`src/rtl/leaf_fifo_pkg.sv`:
```
// Shared constants, pointer sizing helper and status record for leaf stream FIFOs.
package leaf_fifo_pkg;

  localparam int unsigned DEFAULT_DATA_W = 8;
  localparam int unsigned DEFAULT_DEPTH  = 4;
  localparam int unsigned STATUS_CNT_W   = $clog2(DEFAULT_DEPTH + 1);

  // Pointer width for a given depth; a depth of 1 still needs one bit.
  function automatic int unsigned ptr_w(input int unsigned depth);
    int unsigned w;
    w = $clog2(depth);
    return (w < 1) ? 1 : w;
  endfunction

  // Snapshot used by hierarchy-level monitors.
  typedef struct packed {
    logic                    full;
    logic                    empty;
    logic [STATUS_CNT_W-1:0] count;
  } fifo_status_t;

endpackage

```
`src/rtl/leaf_stream_fifo.sv`:
```
// Valid/ready stream buffer with live occupancy and a clearable high-water mark.
module leaf_stream_fifo
  import leaf_fifo_pkg::*;
#(
  parameter  int unsigned DATA_W = DEFAULT_DATA_W,
  parameter  int unsigned DEPTH  = DEFAULT_DEPTH,
  localparam int unsigned CNT_W  = $clog2(DEPTH + 1)
) (
  input  logic              clk,
  input  logic              rst_n,
  input  logic              in_valid,
  output logic              in_ready,
  input  logic [DATA_W-1:0] in_data,
  output logic              out_valid,
  input  logic              out_ready,
  output logic [DATA_W-1:0] out_data,
  output logic [CNT_W-1:0]  count,
  output logic [CNT_W-1:0]  peak,
  input  logic              peak_clr
);

  localparam int unsigned PTR_W = ptr_w(DEPTH);

  logic [DATA_W-1:0] mem_q [DEPTH];
  logic [PTR_W-1:0]  wr_ptr_q, wr_ptr_d;
  logic [PTR_W-1:0]  rd_ptr_q, rd_ptr_d;
  logic [CNT_W-1:0]  count_q, count_d;
  logic [CNT_W-1:0]  peak_q, peak_d;
  logic              push, pop;

  // Handshake status straight from occupancy; in_ready is held low during reset.
  always_comb begin
    in_ready  = (count_q != CNT_W'(DEPTH)) & rst_n;
    out_valid = (count_q != '0);
    push      = in_valid & in_ready;
    pop       = out_valid & out_ready;
    out_data  = mem_q[rd_ptr_q];
    count     = count_q;
    peak      = peak_q;
  end

  // Next-state for pointers, occupancy and the high-water mark.
  always_comb begin
    wr_ptr_d = wr_ptr_q;
    rd_ptr_d = rd_ptr_q;
    count_d  = count_q;
    peak_d   = peak_q;
    if (push) begin
      wr_ptr_d = (wr_ptr_q == PTR_W'(DEPTH - 1)) ? '0 : wr_ptr_q + 1'b1;
    end
    if (pop) begin
      rd_ptr_d = (rd_ptr_q == PTR_W'(DEPTH - 1)) ? '0 : rd_ptr_q + 1'b1;
    end
    if (push && !pop) begin
      count_d = count_q + 1'b1;
    end else if (pop && !push) begin
      count_d = count_q - 1'b1;
    end
    if (peak_clr) begin
      peak_d = count_d;
    end else if (count_d > peak_q) begin
      peak_d = count_d;
    end
  end

  // Control registers, all cleared by reset.
  always_ff @(posedge clk) begin
    if (!rst_n) begin
      wr_ptr_q <= '0;
      rd_ptr_q <= '0;
      count_q  <= '0;
      peak_q   <= '0;
    end else begin
      wr_ptr_q <= wr_ptr_d;
      rd_ptr_q <= rd_ptr_d;
      count_q  <= count_d;
      peak_q   <= peak_d;
    end
  end

  // Storage array; not reset, writes only on an accepted push.
  always_ff @(posedge clk) begin
    if (push) begin
      mem_q[wr_ptr_q] <= in_data;
    end
  end

endmodule

```
`config.mk`:
```
export PLATFORM = ihp-sg13g2
export DESIGN_NAME = leaf_stream_fifo
export DESIGN_NICKNAME = d
export VERILOG_FILES = /design/src/rtl/leaf_fifo_pkg.sv /design/src/rtl/leaf_stream_fifo.sv
export SDC_FILE = /design/constraint.sdc
export NUM_CORES = 1
export LEC_CHECK = 0
export BUFFER_PORTS_ARGS = -buffer_cell sg13g2_buf_2
export CAP_MARGIN = 20
export CORE_UTILIZATION = 30
export DETAILED_ROUTE_END_ITERATION = 12
export GPL_ROUTABILITY_DRIVEN = 0
export GPL_TIMING_DRIVEN = 0
export SLEW_MARGIN = 0
export SYNTH_ARGS = -nofsm -noshare
export SYNTH_HDL_FRONTEND = slang
export SYNTH_SLANG_ARGS = --single-unit
```
`constraint.sdc`:
```
create_clock -name clk -period 1.18 [get_ports clk]
set_input_delay 0.295 -clock clk [delete_from_list [all_inputs] [get_ports clk]]
set_output_delay 0.295 -clock clk [all_outputs]
set_load 0.05 [all_outputs]
```
==> flow_summary.ini, run 1 <==
[cts]
clkTransAtPathRegs_ns = 0.05
cts_hold_buf = 0
htreeDepth = 3
cts_buffers = 9
clock_latency_ns = 0.23
cts.sinks = 44
cts-root-buf = buf_4
cts_tree = done
clock_path_buffers = 2

[drt]
vias = 1351
routedWlPerCell_um = 23.8
ant_nets = 0
wl_metal2_um = 3340
via_per_inst = 5.20
routed_wl_um = 6180
route.detailed.drc = 0
dr.first_iter.drc_count = 39
wl_metal4_um = 22
dr.pass1.iters = 3
metal3WireLength_um = 2820

[synth]
ys_types = 26
syn_area_mm2 = 0.00377
syn_inst = 152
ys_seq_area_share_pct = 57.2
synth-seq-cells = 44
yosys_warnings = 1
syn-mean-instance-area_um2 = 24.8

[worst_hold_path]
hp-start = rst_n
min_to = count[0]
worstHoldPathCells = 2
hold_path.class = input pin to flip-flop

[worst_setup_path]
slowest_delay_ns = 0.16
r2r_cells = 8
path_cells = buf_2, and2_1, buf_8, buf_8, mux2_1, a21oi_2, buf_1, nor3_2, nor3_2, a21oi_2, mux2_1
cp_data_arrival_time_ns = 1.35
r2r-end = peak[1]
crit_buf_inv = 4
end_kind = flip-flop
r2r_slack_ns = -0.03
start_kind = input pin
path_class = input pin to flip-flop
worstPathRequired_ns = 1.30
cp_top_family = buffers and inverters
critical_path.max_fanout = 8
slowest_stage = mux2_1
reg2reg_from = count[2]

[timing]
tightest_slew_ns = 0.262
report.final.hold_viol_count = 0
slew_headroom_pct = 89.6
grt_setup_unrepaired = true
finalSetupViolCount = 2
skew_ns = 0.00668
fmax_mhz = 815
finalWorstSetupSlack_ns = -0.0476
min_period_ns = 1.23
fin_crit_sh_pct = 104
whs_ns = 0.224
slew_violations = 0
drv_fanout = 0

[floorplanning]
ioPinCount = 29
die_x_um = 147
tap_cells = 0
core_mm2 = 0.0122
die-area_mm2 = 0.0216
initial_core_util_pct = 30.9
die_h_um = 147
rows = 29

[layout]
layout_common_cells = tiehi (44), dfrbpq_1 (39), mux2_1 (36)
drive_gt1_share_pct = 25.4
final_common_cell = tiehi
diodes = 0
layout-area-overhead-vs-synth_pct = 30.2
post-route-util_pct = 40.2
finalNetCount = 268

[grt]
antenna_found_initial = 0
grt_pass1_vias = 1517
grt_util_all_layers_pct = 4.11
grt_max_degree = 9
overflow = 0
grt_pass1_wl_um = 9650

[pwr]
ir_worst_vdd_v = 0.00628
powerDensity_mw_per_mm2 = 736
p_leak_nw = 486

[status]
outcome = complete, but fails checks
violations = setup timing

[run]
cap_violations = 0

[placement]
io_buffer_count = 28
pre_cts_slack_ns = -0.490
post-dp-hpwl_um = 4350
[sequential cells by signal (all words and copies together), names as in the netlist, named ones only]
| name | cells |
|---|---|
| count | 3 |
| rd_ptr_q | 2 |
| peak | 3 |
| mem_q | 32 |
| wr_ptr_q | 2 |
[where the power goes]
part           switching (mW)  total [mW]  internal [mW]
sequential             0.0785        2.39           2.31
combinational           0.247       0.545          0.298
clock                   0.355       0.674          0.319
[worst max path at each step]
stage               depth (start not counted)     start  slack, ns           to
finish                                     11  in_valid      -0.05      peak[1]
global placement                            6     rst_n      -0.27  mem_q[0][6]
detailed placement                          7     rst_n      -0.49  mem_q[0][3]
CTS                                         8  count[2]      -0.05      peak[1]
global route                                9  count[2]      -0.10      peak[1]
floorplan                                   8  in_valid      -0.07      peak[1]
[synthesized netlist by cell type (all sizes together)]
cell	instances	area, µm²
nand4	1	10.9
nand2	4	32.7
and2	11	99.8
nor3	4	50.8
and4	1	14.5
tiehi	1	7.26
nand3b	1	12.7
nand3	2	18.1
buf	6	76.2
xnor2	3	43.5
nor2	4	32.7
dfrbpq	44	2160
o21ai	1	9.07
a21oi	6	65.3
nand2b	2	18.1
xor2	2	29.0
nor2b	7	63.5
a221oi	3	43.5
mux2	36	653
inv	5	27.2
mux4	8	305
[layer usage]
layer / up-vias / GRT usage [%] / share of wire [%]
Metal5: - / 0 / 0
Metal4: 0 / 0 / 0.36
Metal3: 10 / 7.21 / 46
Metal2: 585 / 9.44 / 54
Metal1: 756 / - / -
[area by class of cell]
class / count / area (µm²)
Fill cell: 747 / 7300
Clock inverter: 4 / 21.8
Clock buffer: 12 / 152
Timing Repair Buffer: 51 / 630
Multi-Input combinational cell: 96 / 1530
Buffer: 4 / 61.7
Inverter: 5 / 27.2
Tie cell: 44 / 319
Sequential cell: 44 / 2160
[stage by stage]
step | instances | area [µm²] | power [mW] | setup TNS, ns
after floorplan | 195 | 4090 | 2.77 | -0.140
after global placement | 223 | 4340 | 2.89 | -5.67
after detailed placement | 227 | 4370 | 2.90 | -13.72
after CTS | 253 | 4800 | 3.63 | -0.184
after global routing | 260 | 4910 | 3.77 | -0.679
final | 260 | 4910 | 3.61 | -0.0937
[cell families (layout without fill, tap and decap cells)]
family                    Yosys count  after routing  synth area share, %
other                               1             44                0.193
and+or+nand+nor                    37             37                 9.39
buffers and inverters              11             76                 2.74
muxes                              44             44                 25.4
AOI/OAI and AO/OA                  10             10                 3.13
xor gates and xnor gates            5              5                 1.93
DFF                                44             44                 57.2
[timing repair]
item,4_1_cts,5_1_grt
resized for setup,23,7
setup buffers,12,7
endpoints found under the setup margin,39,25
pin swaps,7,4
hold endpoints to repair,0,0
Power figures use the tool's default switching activity.
==> run 2: changes to the inputs <==
CORE_ASPECT_RATIO = 0.6   (was unset)
REMOVE_ABC_BUFFERS = 1   (was unset)
==> flow_summary.ini, run 2 (synthesis gave the netlist of run 1 again) <==
[layout]
fillerInstances = 719
final_common_cell = tiehi
layout-area-overhead-vs-synth_pct = 31.3
final_cell_area_mm2 = 0.00495
regMostFlops = mem_q
final_cells = 261
finalNetCount = 272
diodes = 0
largest_reg_flops = 32
drive_gt1_share_pct = 24.5
layout_common_cells = tiehi (44), dfrbpq_1 (39), mux2_1 (36)

[pwr]
p_seq_share_pct = 62.0
p_int_mw = 3.17
clkPwrFrac_pct = 24.6
p_leak_nw = 471
swShare_pct = 18.2
powerDensity_mw_per_mm2 = 783
ir_worst_vdd_v = 0.00567
power_mw = 3.87
power_frac_comb_pct = 13.4
power_switching_mw = 0.704

[drt]
ant_nets = 0
via_per_inst = 5.29
vias = 1380
routed_wl_um = 6360
dr.first_iter.drc_count = 64
routedWlPerCell_um = 24.3
dr.pass1.iters = 4
route.detailed.drc = 0

[timing]
drv_fanout = 0
whs_ns = 0.316
report.final.hold_viol_count = 0
slew_violations = 0
tightest_slew_ns = 0.186
skew_ns = 0.00564
grt_setup_unrepaired = true
min_period_ns = 1.31
finalWorstSetupSlack_ns = -0.126
fmax_mhz = 766
finalSetupViolCount = 2
fin_crit_sh_pct = 111
slew_headroom_pct = 92.6

[worst_setup_path]
r2r_slack_ns = -0.11
start_kind = input pin
worstPathRequired_ns = 1.23
slowest_delay_ns = 0.22
slowest_stage = a221oi_1
cp_data_arrival_time_ns = 1.36
end_kind = flip-flop
r2r_cells = 7
path_cells = buf_4, buf_8, nor2b_1, mux2_1, a21oi_2, a221oi_1, nor3_2, a21oi_2, mux2_1
critical_path.max_fanout = 7
r2r-end = peak[0]
reg2reg_from = count[0]
path_class = input pin to flip-flop

[cts]
cts_tree = done
htreeDepth = 3
clkTransAtPathRegs_ns = 0.03
cts-root-buf = buf_8
cts_hold_buf = 0
clock_path_buffers = 2
clock_latency_ns = 0.18
cts_buffers = 9
cts.sinks = 44

[worst_hold_path]
worstHoldPathCells = 1
min_to = mem_q[3][7]
hold_path.class = flip-flop to flip-flop
hp-start = mem_q[3][7]

[grt]
overflow = 0
antenna_found_initial = 0
grt_pass1_wl_um = 9410
grt_pass1_vias = 1447
grt_util_all_layers_pct = 4.03
grt_max_degree = 9

[floorplanning]
core_mm2 = 0.0120
rows = 22
die_h_um = 122
die-area_mm2 = 0.0219
initial_core_util_pct = 31.5
tap_cells = 0
die_x_um = 180
ioPinCount = 29

[placement]
io_buffer_count = 28
post-dp-hpwl_um = 4450
post_dp_cell_area_mm2 = 0.00429
pre_cts_slack_ns = -0.855
dp.cells = 222

[status]
outcome = complete, but fails checks
violations = setup timing

[run]
cap_violations = 0
run 2: power by group through the flow:
stage / combinational, mW / sequential, mW / clock, mW
floorplan: 0.352 / 2.40 / 0
global placement: 0.457 / 2.42 / 0
detailed placement: 0.467 / 2.43 / 0
CTS: 0.507 / 2.40 / 0.970
global route: 0.558 / 2.42 / 1.03
finish: 0.518 / 2.40 / 0.952
run 2: cell type report:
class                   instances  area [µm²]  area share (%)
flip-flops and latches         44        2160            43.7
multi-input cells              96        1530            30.8
repair buffers                 59         677            13.7
tie cells                      44         319            6.45
clock buffers                   9         212            4.29
inverters                       5        27.2           0.550
clock inverters                 4        21.8           0.440
run 2: metrics by stage:
step	utilization [%]	TNS [ns]
finish	41.3	-0.240
global route	41.3	-0.422
CTS	40.2	-0.199
detailed placement	35.9	-26.16
global placement	35.6	-12.61
floorplan	-	-1.73
run 2: worst max-delay path: cells and delay by family:
kind                   cells  cell delay, ns
multiplexers               2            0.30
AND/OR/NAND/NOR            2            0.19
buffers and inverters      2            0.17
AO/OA/AOI/OAI              3            0.40
run 2: metal layers:
metal	wire length [µm]	GRT usage, %	vias up
Metal2	3420	9.57	600
Metal1	-	-	760
Metal5	0	0	-
Metal4	63	0	0
Metal3	2870	6.85	20
run 2: worst max path at each step:
stage,endpoint,cells after the start,from,slack [ns]
after CTS,peak[0],10,rst_n,-0.09
after detailed placement,mem_q[3][0],7,rst_n,-0.85
final,peak[0],9,out_ready,-0.13
after floorplan,peak[1],7,count[0],-0.13
after global routing,peak[0],8,count[0],-0.21
after global placement,mem_q[3][1],4,rst_n,-0.53
run 2: repair_timing:
action,4_1_cts,5_1_grt
endpoints found under the setup margin,49,25
setup buffers,16,13
pin swaps,6,7
gates resized for setup,17,13
==> run 3: changes to the inputs <==
CORE_UTILIZATION = 41   (was 30)
==> flow_summary.ini, run 3 (synthesis gave the netlist of run 1 again) <==
[drt]
routedWlPerCell_um = 24.5
routed_wl_um = 6180
route.detailed.drc = 0
dr.first_iter.drc_count = 50
ant_nets = 0
via_per_inst = 5.22
dr.pass1.iters = 4
vias = 1315

[worst_setup_path]
cp_data_arrival_time_ns = 1.37
r2r_slack_ns = -0.05
start_kind = input pin
reg2reg_from = count[2]
r2r-end = peak[0]
critical_path.max_fanout = 6
worstPathRequired_ns = 1.29
worstSetupStartpoint = rst_n
end_kind = flip-flop
path_class = input pin to flip-flop
r2r_cells = 8

[status]
violations = setup timing
outcome = complete, but fails checks

[cts]
clkTransAtPathRegs_ns = 0.04
htreeDepth = 3
cts.sinks = 44
cts_tree = done
cts-root-buf = buf_4
clock_path_buffers = 2
cts_hold_buf = 0
cts_buffers = 9
clock_latency_ns = 0.23

[floorplanning]
core_mm2 = 0.00886
die-area_mm2 = 0.0173
initial_core_util_pct = 42.5
tap_cells = 0
rows = 19
die_h_um = 109
ioPinCount = 29
die_x_um = 159

[timing]
finalWorstSetupSlack_ns = -0.0771
fin_crit_sh_pct = 107
skew_ns = 0.00479
fmax_mhz = 795
whs_ns = 0.277
slew_headroom_pct = 91.5
drv_fanout = 0
slew_violations = 0
grt_setup_unrepaired = true
report.final.hold_viol_count = 0
finalSetupViolCount = 2
min_period_ns = 1.26
tightest_slew_ns = 0.213

[layout]
final_common_cell = tiehi
diodes = 0
layout_common_cells = tiehi (44), dfrbpq_1 (39), mux2_1 (36)
fillerInstances = 477
finalNetCount = 263
drive_gt1_share_pct = 27.4
regMostFlops = mem_q
largest_reg_flops = 32
layout-area-overhead-vs-synth_pct = 29.2

[grt]
overflow = 0
antenna_found_initial = 0
grt_pass1_wl_um = 9530
grt_util_all_layers_pct = 5.05
grt_pass1_vias = 1449
grt_max_degree = 9

[worst_hold_path]
worstHoldPathCells = 2
hp-start = in_data[0]
min_to = mem_q[2][0]
hold_path.class = input pin to flip-flop

[pwr]
powerDensity_mw_per_mm2 = 728
p_leak_nw = 280
ir_worst_vdd_v = 0.00818
power_mw = 3.54

[placement]
post-dp-hpwl_um = 4120
io_buffer_count = 28

[run]
cap_violations = 0
## run 3: changes by cell type in the layout (fill, tap and decap cells not counted), sizes merged
| cell | delta |
|---|---|
| buf | -9 |
## run 3: worst max-delay path by stage
stage,endpoint,slack (ns),depth (start not counted)
detailed placement,mem_q[3][6],-0.66,6
floorplan,peak[1],-0.13,7
global placement,mem_q[3][4],-0.55,4
CTS,peak[0],-0.05,8
global route,peak[1],-0.12,8
finish,peak[0],-0.08,11
## run 3: repair_timing
action | 4_1_cts | 5_1_grt
resized for setup | 29 | 6
endpoints found under the setup margin | 43 | 20
pin swaps | 8 | 4
setup buffers | 12 | 5
## run 3: where the power goes
part	internal, mW	total, mW	switching [mW]
Sequential	2.32	2.39	0.0769
Clock	0.290	0.612	0.322
Combinational	0.292	0.537	0.244
Total	2.90	3.54	0.643
## run 3: layout make-up
type / instances / area (µm²) / share of cell area, %
clock buffers: 9 / 131 / 2.68
repair buffers: 50 / 670 / 13.8
multi-input cells: 96 / 1530 / 31.5
clock inverters: 4 / 21.8 / 0.447
flip-flops and latches: 44 / 2160 / 44.5
inverters: 5 / 27.2 / 0.559
tie cells: 44 / 319 / 6.56
## run 3: worst max-delay path, cell delays in order
cell,delay [ns]
buf_16,0.05
buf_8,0.06
and2_2,0.11
buf_8,0.08
buf_1,0.08
a21oi_1,0.08
nor3_2,0.21
nor2b_1,0.09
nor3_2,0.12
a21oi_2,0.06
mux2_1,0.14
## run 3: per-stage QoR
| step | instances | TNS [ns] | util (%) | setup slack [ns] | instance area (µm²) |
|---|---|---|---|---|---|
| global placement | 217 | -13.33 | 48.1 | -0.552 | 4260 |
| finish | 252 | -0.154 | 54.9 | -0.0771 | 4870 |
| global route | 252 | -0.642 | 54.9 | -0.124 | 4870 |
| CTS | 247 | -0.116 | 53.9 | -0.0471 | 4780 |
| detailed placement | 222 | -14.86 | 48.5 | -0.660 | 4290 |
| floorplan | 189 | -1.73 | - | -0.129 | 4000 |
## run 3: layer usage
layer / wire, µm / track usage (%) / up-vias
Metal3: 2690 / 8.18 / 6
Metal1: - / - / 742
Metal5: 0 / 0 / -
Metal2: 3460 / 12.6 / 567
Metal4: 34 / 0 / 0
